**src/rtl/fifo_sync_param.sv**
```systemverilog
// Single-clock elastic FIFO with fill count, programmable almost flags and any DEPTH >= 2.
// Define FIFO_FWFT_EN for first-word-fall-through reads; the default build uses a registered read.
module fifo_sync_param #(
  parameter int WIDTH         = 8,
  parameter int DEPTH         = 16,
  parameter int AFULL_THRESH  = DEPTH - 2,
  parameter int AEMPTY_THRESH = 2,
  parameter int PTR_WIDTH     = $clog2(DEPTH),
  parameter int CNT_WIDTH     = $clog2(DEPTH + 1)
) (
  input  logic                 clk,
  input  logic                 rst,
  input  logic [WIDTH-1:0]     w_data,
  input  logic                 wr_en,
  input  logic                 rd_en,
  output logic [WIDTH-1:0]     r_data,
  output logic                 full,
  output logic                 empty,
  output logic                 almost_full,
  output logic                 almost_empty,
  output logic [CNT_WIDTH-1:0] count,
  output logic                 wr_error,
  output logic                 rd_error
);

  localparam logic [PTR_WIDTH-1:0] LAST_PTR = PTR_WIDTH'(DEPTH - 1);
  localparam logic [CNT_WIDTH-1:0] FULL_CNT = CNT_WIDTH'(DEPTH);
  localparam logic [CNT_WIDTH-1:0] AF_CNT   = CNT_WIDTH'(AFULL_THRESH);
  localparam logic [CNT_WIDTH-1:0] AE_CNT   = CNT_WIDTH'(AEMPTY_THRESH);

  logic [WIDTH-1:0]     mem [DEPTH];
  logic [PTR_WIDTH-1:0] wr_ptr;
  logic [PTR_WIDTH-1:0] rd_ptr;
  logic                 wr_acc;
  logic                 rd_acc;

  // Pointers wrap by explicit compare so DEPTH need not be a power of two.
  function automatic logic [PTR_WIDTH-1:0] next_ptr(input logic [PTR_WIDTH-1:0] p);
    return (p == LAST_PTR) ? '0 : p + 1'b1;
  endfunction

  assign full         = (count == FULL_CNT);
  assign empty        = (count == '0);
  assign almost_full  = (count >= AF_CNT);
  assign almost_empty = (count <= AE_CNT);

  // A read frees the slot the write lands in, so a full FIFO still accepts a write alongside it.
  assign rd_acc = rd_en && !empty;
  assign wr_acc = wr_en && (!full || rd_acc);

  always_ff @(posedge clk or negedge rst) begin
    if (!rst) begin
      wr_ptr   <= '0;
      rd_ptr   <= '0;
      count    <= '0;
      wr_error <= 1'b0;
      rd_error <= 1'b0;
    end else begin
      if (wr_acc) wr_ptr <= next_ptr(wr_ptr);
      if (rd_acc) rd_ptr <= next_ptr(rd_ptr);
      if (wr_acc && !rd_acc)      count <= count + 1'b1;
      else if (rd_acc && !wr_acc) count <= count - 1'b1;
      wr_error <= wr_en && !wr_acc;
      rd_error <= rd_en && !rd_acc;
    end
  end

  always_ff @(posedge clk) begin
    if (wr_acc) mem[wr_ptr] <= w_data;
  end

`ifdef FIFO_FWFT_EN
  // Head word is presented combinationally; rd_en only pops it.
  assign r_data = empty ? '0 : mem[rd_ptr];
`else
  always_ff @(posedge clk or negedge rst) begin
    if (!rst)        r_data <= '0;
    else if (rd_acc) r_data <= mem[rd_ptr];
  end
`endif

endmodule

```
**config.mk**
```make
export PLATFORM = asap7
export DESIGN_NAME = fifo_sync_param
export DESIGN_NICKNAME = d
export VERILOG_FILES = /design/src/rtl/fifo_sync_param.sv
export SDC_FILE = /design/constraint.sdc
export NUM_CORES = 1
export LEC_CHECK = 0
export BUFFER_PORTS_ARGS = -buffer_cell BUFx4_ASAP7_75t_R
export CAP_MARGIN = 30
export CORE_MARGIN = 1
export CORE_UTILIZATION = 50
export CORNER = BC
export CTS_CLUSTER_DIAMETER = 20
export DETAILED_ROUTE_END_ITERATION = 8
export PLACE_DENSITY_LB_ADDON = 0.05
export SKIP_LAST_GASP = 1
export SYNTH_ARGS = -nofsm -noshare
export SYNTH_HDL_FRONTEND = slang
export SYNTH_SLANG_ARGS = --single-unit
```
**constraint.sdc**
```tcl
# times in ps, capacitances in fF
create_clock -name clk -period 285 [get_ports clk]
set_clock_uncertainty 10 [all_clocks]
set_input_delay 57 -clock clk [delete_from_list [all_inputs] [get_ports clk]]
set_output_delay 57 -clock clk [all_outputs]
set_load 2 [all_outputs]
```
# Yosys cells after proc, flatten, opt, wreduce, memory -nomap -nowiden
# Memories as Yosys holds them, arrays and structs flattened. A register that Yosys moved wholly into a read port is not among the register bits.
# Cells that the tools add are included.
# W data, S select, Z words.
dict set report classes {
  n_mux 6
  n_eq_ne 3
  n_lt_le_gt_ge 2
  addsub 4
  reduce_logical 14
}
# cell count
set op_table {}
lappend op_table {{$mux W5} 2}
lappend op_table {{$add A4 B1 Y4 const B} 2}
lappend op_table {{$eq A4 B4 Y1 const B} 2}
lappend op_table {{$mux W4} 2}
lappend op_table {{$logic_and A1 B1 Y1} 6}
lappend op_table {{$add A5 B1 Y5 const B} 1}
lappend op_table {{$eq A5 B5 Y1 const B} 1}
lappend op_table {{$ge A5 B4 Y1 const B} 1}
lappend op_table {{$le A5 B2 Y1 const B} 1}
lappend op_table {{$logic_not A1 Y1} 5}
lappend op_table {{$logic_not A5 Y1} 1}
lappend op_table {{$sub A5 B1 Y5 const B} 1}
lappend op_table {{$mux W1} 2}
lappend op_table {{$reduce_bool A2 Y1} 1}
lappend op_table {{$logic_or A1 B1 Y1} 1}
dict set report word_totals {
  n_memories 1
  ff_bits 15
  elab_cells 35
  ram_bits 128
}
# name depth width read_ports rd_ports_with_merged_regs write_ports line_no
set mem_list {}
lappend mem_list {mem 16 8 1 1 1 31} ;# logic [WIDTH-1:0] mem [DEPTH];

# Depth between registers and ports, before layout
# Gate-level depths: netlist of run 1.
dict set report depth {
  word_depth 9
  depth_mapped 11
  mapped_depth_nobuf 10
}

# Worst setup path before layout of run 1
# No wires, ideal clock.
dict set report synth_path {
  path_kind {reg2reg}
  start {register count[2]}
  end {register count[3]}
  required_ps 260.3
  n_path_buf 1
  path_stages_with_launch 12
  arrival_ps 263.5
  slack_ps -3.2
  cell_sequence {DFFASRHQNx1 > AND4x2 > BUFx6f > AND2x2 > NOR2x1 > INVx1 > FAx1 > FAx1 > INVx1 > AND3x1 > AO21x1 > XNOR2x2}
}
dict set report synth_via {
  word_cells_on_any_way 16
}
# item line_no
set synth_rtl {}
lappend synth_rtl {{start: declaration} 21} ;# output logic [CNT_WIDTH-1:0] count,
lappend synth_rtl {{start signal: assignment} 61} ;# if (wr_acc && !rd_acc) count <= count + 1'b1;
lappend synth_rtl {{start signal: assignment} 62} ;# else if (rd_acc && !wr_acc) count <= count - 1'b1;
lappend synth_rtl {{$eq A5 B5 Y1 *} 42} ;# assign full = (count == FULL_CNT);
lappend synth_rtl {{via full} 17} ;# output logic full,
lappend synth_rtl {{$logic_not A1 Y1 *} 49} ;# assign wr_acc = wr_en && (!full || rd_acc);
lappend synth_rtl {{$logic_or A1 B1 Y1 *} 49}
lappend synth_rtl {{$logic_and A1 B1 Y1 *} 49}
lappend synth_rtl {{$logic_not A1 Y1} 62}
lappend synth_rtl {{$logic_and A1 B1 Y1} 62}
lappend synth_rtl {{$reduce_bool A2 Y1 (no source line)} n/a}
# Mark *: on every way through the listed nets, which the timed path passes. The rest lies on a longest branch. The select of a mux whose other input is x is not followed.
# A chain may end at the register's enable or synchronous reset.

# Worst setup path after layout of run 1
dict set report layout_path {
  start {register count[0]}
  end {register count[3]}
}
dict set report layout_via {
  elab_chain_cells 8
  word_cells_on_any_way 16
}
# item
set layout_rtl {}
lappend layout_rtl {{branches (longest 8 deep; another with $sub A5 B1 Y5)}}
# Several ways; the timed one is not identified. The select of a mux whose other input is x is not followed.

==> flow_summary.yaml, run 1 <==
run_status:
  status: "complete, no violations"
critical_path:
  cp-start-kind: "register"
  cp.required_ps: 322
  crit_path_end_kind: "register"
  worstPathArrival_ps: 313
  cpPeakStageDelay_ps: 50
  cp_cell_sequence: "AND4x2 > AND2x2 > NOR2x2 > INVx1 > FAx1 > FAx1 > INVx1 > AND3x1 > AO21x1 > XNOR2x2"
  cp_slowest_cell: "DFFASRHQNx1"
  path_class: "register to register"
  crit_buf_inv: 2
  path_max_fanout: 5
  cpLargestDelayFamily: "simple AND/OR/NAND/NOR gates"
timing:
  relSlewSlack_pct: 63.9
  drv_slew: 0
  setup_viol: 0
  setup_slack_ps: 9.29
  setup_tns_ps: 0
  layout_min_cycle_time_ps: 276
  fin_crit_sh_pct: 96.7
  clock.fmax_ghz: 3.63
  rsz0062_at_grt: "false"
  worstMarginPinSlew_ps: 115
  hold_viol_final: 0
worst_hold_path:
  hp-class: "input pin to async pin"
cells_and_area:
  antenna_cells: 0
  flow.area_growth_from_synthesis_pct: 8.75
  layout-drive-gt1-share_pct: 25.8
  final_nets: 796
  nFillCells: 1020
  seq_area_um2: 46.0
  multi_input_area_um2: 48.6
routing:
  first_pass_iters: 4
  wl_um: 2060
  drt-initial-drc-count: 210
  final_antenna_net_count: 0
  vias: 6710
  via_per_inst: 7.46
  post_drt_wl_per_cell_um: 2.30
  drc: 0
clocking:
  cts_root_buffer: "BUFx4"
  htreeDepth: 4
  clock_sinks: 151
  clkTransAtPathRegs_ps: 12
  cts_setup_buffers: 0
  numCtsBuffers: 17
  clock_path_buffers: 2
  clock_latency_ps: 62
  cts_tree: "done"
floorplan:
  core_um2: 200
  start_util_pct: 51.0
  die-area_um2: 265
  ios: 31
  rows: 52
  die_x_um: 16.3
  die_h_um: 16.3
placed_design:
  post-dp-hpwl_um: 1310
  place_ws_ps: 12.9
  port-buffer-count: 30
  place_congestion: 0.569
logic_synthesis:
  synthesis.area_um2: 102
  synth_cells: 753
  ys_seq_elements: 151
  postSynthAreaPerCell_um2: 0.136
  yosysWarnings: 1
  synth_sequential_area_ratio_pct: 45.1
  ys_async_sr_fraction_pct: 15.2
  synth_cell_types: 33
  synth_ff_type: "DFFHQNx1"
global_route:
  grt_max_degree: 67
  grt_pass1_wl_um: 3180
  grt_pass1_vias: 5828
  grt.total_usage_pct: 9.59
  grt-ovfl-total: 0
pwr:
  leakage_nw: 64.5
  max-vdd-ir-drop_v: 0.00877
  p_per_area_nw_per_um2: 42300
flow_run:
  max_cap_viol_count: 0
## layout make-up
cell class,count,area share (%)
inverter,36,1.42
multi-input combinational,500,43.7
sequential,151,41.5
clock buffer,25,4.58
timing repair buffer,53,4.65
clock inverter,7,0.551
tap,104,2.73
tie,23,0.906
## synthesized netlist by cell type, types with 2 or more instances
cell type | n | share of area (%)
DFFASRHQNx1 | 23 | 8.5
AND4x1 | 11 | 1.1
AO221x1 | 24 | 3.4
NOR2x1 | 125 | 11
OA211x2 | 9 | 1.0
INVx1 | 36 | 1.5
OA21x2 | 12 | 1.2
AND3x1 | 9 | 0.77
BUFx2 | 36 | 2.6
OR3x1 | 3 | 0.26
OR2x2 | 8 | 0.69
NAND2x1 | 15 | 1.3
BUFx3 | 13 | 1.1
XNOR2x2 | 9 | 1.4
AO22x1 | 4 | 0.51
BUFx4f | 4 | 0.46
AND2x2 | 65 | 5.6
OA222x2 | 5 | 0.86
DFFHQNx1 | 128 | 37
FAx1 | 2 | 0.40
AO21x2 | 6 | 0.60
AND5x2 | 3 | 0.86
BUFx6f | 12 | 1.7
AO21x1 | 174 | 15
NAND3x1 | 3 | 0.47
OR4x1 | 7 | 0.70
## through the flow
stage	total power, mW	hold slack (ps)	util (%)	area [µm²]	std cells
after floorplan	3.64	30.1	-	103	775
after global placement	3.86	34.6	52.6	105	865
after detailed placement	3.87	34.7	52.6	105	865
after CTS	4.71	4.46	55.5	111	899
after global routing	4.84	2.31	55.5	111	899
final	4.70	5.18	55.5	111	899
## per-layer routing
metal  track usage, %  wire length (µm)
M2               24.4               901
M3               18.3               988
M4               1.90               143
M5               2.21                30
M6                  0                 0
M7                  0                 0
## sequential cells by signal (all words and copies together), names as in the netlist
register / flops
mem: 128
r_data: 8
count: 5
rd_ptr: 4
wr_ptr: 4
rd_error: 1
wr_error: 1
## worst register-to-register path, delay by kind of cell, from the launching register on
family,cells,stage delay [ps]
AOI/OAI and AO/OA,1,17
xor gates and xnor gates,1,21
adders and majority gates,2,53
buffers and inverters,2,23
DFF,1,50
and+or+nand+nor,4,87
## cell families after synthesis
kind of cell | count (synthesis) | synth area share (%)
AO/OA/AOI/OAI | 237 | 22.9
XOR/XNOR | 9 | 1.41
buffers and inverters | 101 | 7.39
adder cells (fa/ha/maj) | 2 | 0.400
flip-flops | 151 | 45.1
AND/OR/NAND/NOR | 252 | 22.8
other | 1 | 0.0428
## path summary, 6_finish.rpt
path / start / to / slack (ps) / cells past startpoint
max: count[0] / count[3] / 9 / 10
min: rst / rd_ptr[1] / 5 / 2
max reg2reg: count[0] / count[3] / 9 / 10
min reg2reg: mem[6][0] / mem[6][0] / 35 / 2
max in group asynchronous: rst / wr_ptr[0] / 244 / 2
min in group clk: wr_en / wr_error / 8 / 2
## cell usage in the layout, fill, tap and decap left out, drive strengths merged
cell type  instances
AO22               4
AO21             180
OA222              5
AND4              12
OR2                8
INV               43
NOR2             125
NAND2             16
AOI21              1
NAND3              3
OR5                1
OR4                7
OAI22              1
OAI21              1
FA                 2
AND2              65
DFFHQN           128
AO221             24
BUF               78
DFFASRHQN         23
AND5               3
OR3                3
TIEHI             23
AND3               9
OA21              12
XNOR2              9
OA211              9
## report_power, final
| part | switching (mW) | leakage, nW | internal, mW |
|---|---|---|---|
| Clock | 0.329 | 5.29 | 0.511 |
| Combinational | 0.855 | 37.0 | 1.12 |
| Sequential | 0.316 | 22.1 | 1.57 |
| Total | 1.50 | 64.5 | 3.20 |
## what timing repair did
| action | in CTS | in global routing |
|---|---|---|
| hold endpoints to repair | 24 | 0 |
| hold buffers | 2 | 0 |
| resized for setup | 0 | 0 |
(Power assumes the default switching activity.)
==> run 2, diff against run 1 <==
==> constraint.sdc (replaced) <==
# times in ps, capacitances in fF
create_clock -name clk -period 240 [get_ports clk]
set_clock_uncertainty 10 [all_clocks]
set_input_delay 48 -clock clk [delete_from_list [all_inputs] [get_ports clk]]
set_output_delay 48 -clock clk [all_outputs]
set_load 2 [all_outputs]
==> flow_summary.yaml, run 2 (same netlist as run 1, synthesis figures left out) <==
cells_and_area:
  layout-drive-gt1-share_pct: 27.9
  largest_reg_flops: 128
  layout_commonest_cell: "AO21x1"
  final_core_util_pct: 57.5
  nFillCells: 1019
  flow.area_growth_from_synthesis_pct: 12.8
  antenna_cells: 0
  layout_common_cells: "174 x AO21x1, 128 x DFFHQNx1, 124 x NOR2x1"
  top_register: "mem"
  multi_input_area_um2: 48.7
  seq_area_um2: 46.0
  final_nets: 819
  reg.largest.list: "mem (128), r_data (8), count (5)"
  stdcell_area_um2: 115
routing:
  post_drt_wl_per_cell_um: 2.26
  wl_um: 2080
  vias: 6777
  first_pass_iters: 4
  wl_m2_um: 896
  wl_m4_um: 166
  wl_m3_um: 992
  drt-initial-drc-count: 161
  via_per_inst: 7.36
  final_antenna_net_count: 0
  drc: 0
timing:
  setup_viol: 4
  hold_viol_final: 0
  fin_crit_sh_pct: 104
  worstMarginPinSlew_ps: 81.4
  setup_slack_ps: -10.0
  hold_ws_ps: 4.80
  layout_min_cycle_time_ps: 250
  clock.fmax_ghz: 4.00
  drv_slew: 0
  relSlewSlack_pct: 74.6
  rsz0062_at_grt: "true"
floorplan:
  die_x_um: 16.3
  die-area_um2: 265
  start_util_pct: 51.0
  rows: 52
  die_h_um: 16.3
  core_um2: 200
  ios: 31
placed_design:
  port-buffer-count: 30
  placed_cell_area_um2: 107
  post-dp-hpwl_um: 1360
  place_congestion: 0.563
clocking:
  cts_tree: "done"
  clock_latency_ps: 64
  clkTransAtPathRegs_ps: 13
  clock_path_buffers: 2
  numCtsBuffers: 17
  cts_root_buffer: "BUFx4"
  htreeDepth: 4
  clock_sinks: 151
critical_path:
  crit_path_end_kind: "register"
  endpoint: "count[3]"
  path_max_fanout: 4
  rrSetupSlack_ps: -10
  worstPathArrival_ps: 287
  path_class: "register to register"
  cp_slowest_cell: "DFFASRHQNx1"
  r2r_cells: 10
  cp-start-kind: "register"
  cp_cell_sequence: "AND4x2 > OAI21x1 > NOR2x2 > INVx2 > FAx1 > FAx1 > INVx1 > AND3x1 > AO21x1 > XNOR2x2"
  cpPeakStageDelay_ps: 48
  r2r_end: "count[3]"
  cpMostUsedCell: "FAx1"
  cp.required_ps: 277
  reg2reg_from: "count[1]"
  cp-startpoint: "count[1]"
global_route:
  grt_pass1_wl_um: 3270
  grt-ovfl-total: 0
  grt.total_usage_pct: 9.80
  grt_pass1_vias: 6285
  grt_max_degree: 51
pwr:
  intPower_mw: 3.94
  max-vdd-ir-drop_v: 0.0114
  p_per_area_nw_per_um2: 50100
  p_seq_share_pct: 38.2
  pwr-share-clk_pct: 18.7
  swShare_pct: 31.8
  p_comb_share_pct: 43.1
  leakage_nw: 68.7
  total_power_mw: 5.77
  p_sw_mw: 1.83
flow_run:
  max_cap_viol_count: 0
run_status:
  status: "complete, but fails checks"
  violations: "setup timing"
worst_hold_path:
  hp-class: "input pin to register"
==> run 2: changes by cell type in the layout (fill, tap and decap cells not counted), moves of 2 or more <==
cell / previous run / this run
AND2x2: 65 / 62
AND2x4: 0 / 3
BUFx12: 4 / 1
BUFx24: 1 / 4
BUFx3: 19 / 25
BUFx4: 31 / 28
BUFx4f: 3 / 1
BUFx6f: 2 / 20
CKINVDCx5p33: 0 / 2
INVx5: 2 / 0
==> run 2: area by class of cell <==
type | count | area share (%)
repair buffers | 76 | 7.11
multi-input cells | 500 | 42.3
inverters | 36 | 1.38
well taps | 104 | 2.63
tie cells | 23 | 0.873
clock inverters | 9 | 1.08
flip-flops and latches | 151 | 40.0
clock buffers | 22 | 4.65
==> run 2: timing repair <==
| item | in CTS | in global routing |
|---|---|---|
| hold endpoints to repair | 23 | 1 |
| setup endpoints to repair | 4 | 5 |
| setup buffers | 6 | 1 |
| gates resized for setup | 8 | 1 |
| pin swaps | 3 | 4 |
| hold buffers | 2 | 1 |
==> run 2: power by group through the flow <==
stage | registers, mW | clock network, mW | logic, mW
after floorplan | 2.20 | 0 | 2.12
after CTS | 2.21 | 1.08 | 2.48
after global placement | 2.23 | 0 | 2.42
after global routing | 2.23 | 1.11 | 2.60
final | 2.20 | 1.08 | 2.49
after detailed placement | 2.23 | 0 | 2.43
==> run 2: worst min-delay path by stage <==
| stage | startpoint | to | slack, ps | depth (start not counted) |
|---|---|---|---|---|
| 2_1_floorplan | rst | count[0] | 21 | 0 |
| 3_3_place_gp | mem[6][5] | mem[6][5] | 34 | 2 |
| 3_5_place_dp | mem[6][3] | mem[6][3] | 34 | 2 |
| 4_1_cts | rd_en | rd_error | 2 | 3 |
| 5_1_grt | w_data[2] | mem[0][2] | 2 | 2 |
| 6_report | w_data[2] | mem[0][2] | 5 | 2 |
==> run 2: per-layer routing <==
layer	GRT usage [%]	vias up	part of all wire [%]
M1	-	2623	-
M2	24.0	3797	43
M3	19.3	326	48
M4	2.78	31	8.0
M5	1.64	0	1.3
M6	0	0	0
M7	0	-	0
==> run 2: critical path: cells and delay by family (launching register included) <==
| kind | cells | cell delay, ps |
|---|---|---|
| adders and majority gates | 2 | 49 |
| DFF | 1 | 48 |
| and+or+nand+nor | 3 | 63 |
| buffers and inverters | 2 | 16 |
| AOI/OAI and AO/OA | 2 | 26 |
| xor gates and xnor gates | 1 | 21 |
==> run 2: per-stage QoR <==
stage	TNS, ps	setup slack, ps	instances
2_1_floorplan	-51.2	-33.3	775
3_3_place_gp	-6.12	-6.12	880
3_5_place_dp	-8.91	-8.91	880
4_1_cts	-22.7	-7.76	919
5_1_grt	-56.9	-18.1	921
6_report	-25.8	-10.0	921
==> run 3, diff against run 2 <==
--- a/config.mk
+++ b/config.mk
@@ -12,6 +12,7 @@
 export CORNER = BC
 export CTS_CLUSTER_DIAMETER = 20
 export DETAILED_ROUTE_END_ITERATION = 8
+export MAX_ROUTING_LAYER = M5
 export PLACE_DENSITY_LB_ADDON = 0.05
 export SKIP_LAST_GASP = 1
 export SYNTH_ARGS = -nofsm -noshare
==> flow_summary.yaml, run 3 (same netlist as run 1, synthesis figures left out) <==
run_status:
  status: "complete, but fails checks"
  violations: "setup timing"
clocking:
  cts_tree: "done"
  clock_latency_ps: 63
  htreeDepth: 4
  clkTransAtPathRegs_ps: 12
  cts_root_buffer: "BUFx4"
  numCtsBuffers: 17
  clock_path_buffers: 2
  clock_sinks: 151
timing:
  hold_viol_final: 0
  setup_slack_ps: -7.92
  worstMarginPinSlew_ps: 81.5
  relSlewSlack_pct: 74.5
  hold_ws_ps: 4.20
  fin_crit_sh_pct: 103
  layout_min_cycle_time_ps: 248
  drv_slew: 0
  setup_tns_ps: -9.50
  setup_viol: 3
  rsz0062_at_grt: "true"
  clock.fmax_ghz: 4.03
cells_and_area:
  largest_reg_flops: 128
  layout_common_cells: "174 x AO21x1, 128 x DFFHQNx1, 124 x NOR2x1"
  nFillCells: 978
  final_core_util_pct: 57.6
  antenna_cells: 0
  final_nets: 821
  reg.largest.list: "mem (128), r_data (8), count (5)"
  layout-drive-gt1-share_pct: 28.2
  top_register: "mem"
  flow.area_growth_from_synthesis_pct: 12.8
  layout_commonest_cell: "AO21x1"
  stdcell_area_um2: 115
  seq_area_um2: 46.0
  multi_input_area_um2: 48.7
routing:
  drt-initial-drc-count: 157
  via_per_inst: 7.22
  wl_m2_um: 893
  drc: 0
  post_drt_wl_per_cell_um: 2.23
  vias: 6668
  first_pass_iters: 4
  wl_um: 2060
  final_antenna_net_count: 0
  wl_m3_um: 980
  wl_m4_um: 162
global_route:
  grt_pass1_wl_um: 3210
  grt.total_usage_pct: 12.5
  grt-ovfl-total: 0
  grt_max_degree: 51
  grt_pass1_vias: 6110
floorplan:
  die_h_um: 16.3
  ios: 31
  die-area_um2: 265
  rows: 52
  core_um2: 200
  die_x_um: 16.3
  start_util_pct: 51.0
critical_path:
  reg2reg_from: "count[1]"
  cp-startpoint: "count[1]"
  worstPathArrival_ps: 285
  crit_path_end_kind: "register"
  cp.required_ps: 277
  cp-start-kind: "register"
  r2r_cells: 10
  path_class: "register to register"
  path_max_fanout: 4
placed_design:
  port-buffer-count: 30
  place_congestion: 0.624
  placed_cell_area_um2: 107
  post-dp-hpwl_um: 1360
worst_hold_path:
  hp-start: "rd_en"
  hp-class: "input pin to register"
  hold_depth: 3
pwr:
  total_power_mw: 5.74
  p_per_area_nw_per_um2: 49900
  leakage_nw: 68.7
  max-vdd-ir-drop_v: 0.0116
flow_run:
  max_cap_viol_count: 0
==> run 3: power breakdown <==
group	total (mW)	internal, mW	leakage, nW	switching [mW]
Sequential	2.20	1.86	22.1	0.343
Clock	1.05	0.633	5.62	0.412
Combinational	2.50	1.42	41.0	1.08
==> run 3: what timing repair did <==
| item | 4_1_cts | 5_1_grt |
|---|---|---|
| hold endpoints to repair | 23 | 0 |
| pin swaps | 3 | 8 |
| setup endpoints to repair | 4 | 5 |
| cloned | 0 | 0 |
| hold buffers | 2 | 0 |
| gates resized for setup | 4 | 5 |
| setup buffers | 5 | 5 |
==> run 3: layer usage <==
| metal | global-route usage [%] | part of all wire (%) |
|---|---|---|
| M7 | - | 0 |
| M5 | 1.75 | 1.3 |
| M4 | 2.26 | 7.9 |
| M2 | 23.8 | 43 |
| M6 | - | 0 |
| M3 | 18.9 | 48 |
==> run 3: worst max-delay path, stage by stage (launching register included) <==
cell and delay, ps:
DFFASRHQNx1 45, AND4x2 34, OAI21x1 13, NOR2x2 11
INVx2 7, FAx1 25, FAx1 24, INVx1 10
AND3x1 18, AO21x1 13, XNOR2x2 21
==> run 3: final timing paths <==
path | endpoint | slack [ps]
worst max-delay path | count[3] | -8
worst min-delay path | rd_error | 4
worst max register to register | count[3] | -8
worst min register to register | mem[6][6] | 35
max in group asynchronous | wr_ptr[3] | 184
min in group asynchronous | rd_ptr[0] | 16
==> run 3: final cells by class <==
type	instances	share of cell area, %
multi-input cells	500	42.3
flip-flops and latches	151	40.0
repair buffers	78	7.30
clock buffers	23	4.47
well taps	104	2.63
inverters	36	1.38
clock inverters	9	1.09
tie cells	23	0.873
==> run 3: through the flow <==
stage                     setup slack [ps]  std cells
after global routing                 -12.8        924
after detailed placement             -9.27        880
after floorplan                      -33.3        775
after CTS                            -7.24        919
after global placement               -6.17        880
final                                -7.92        924
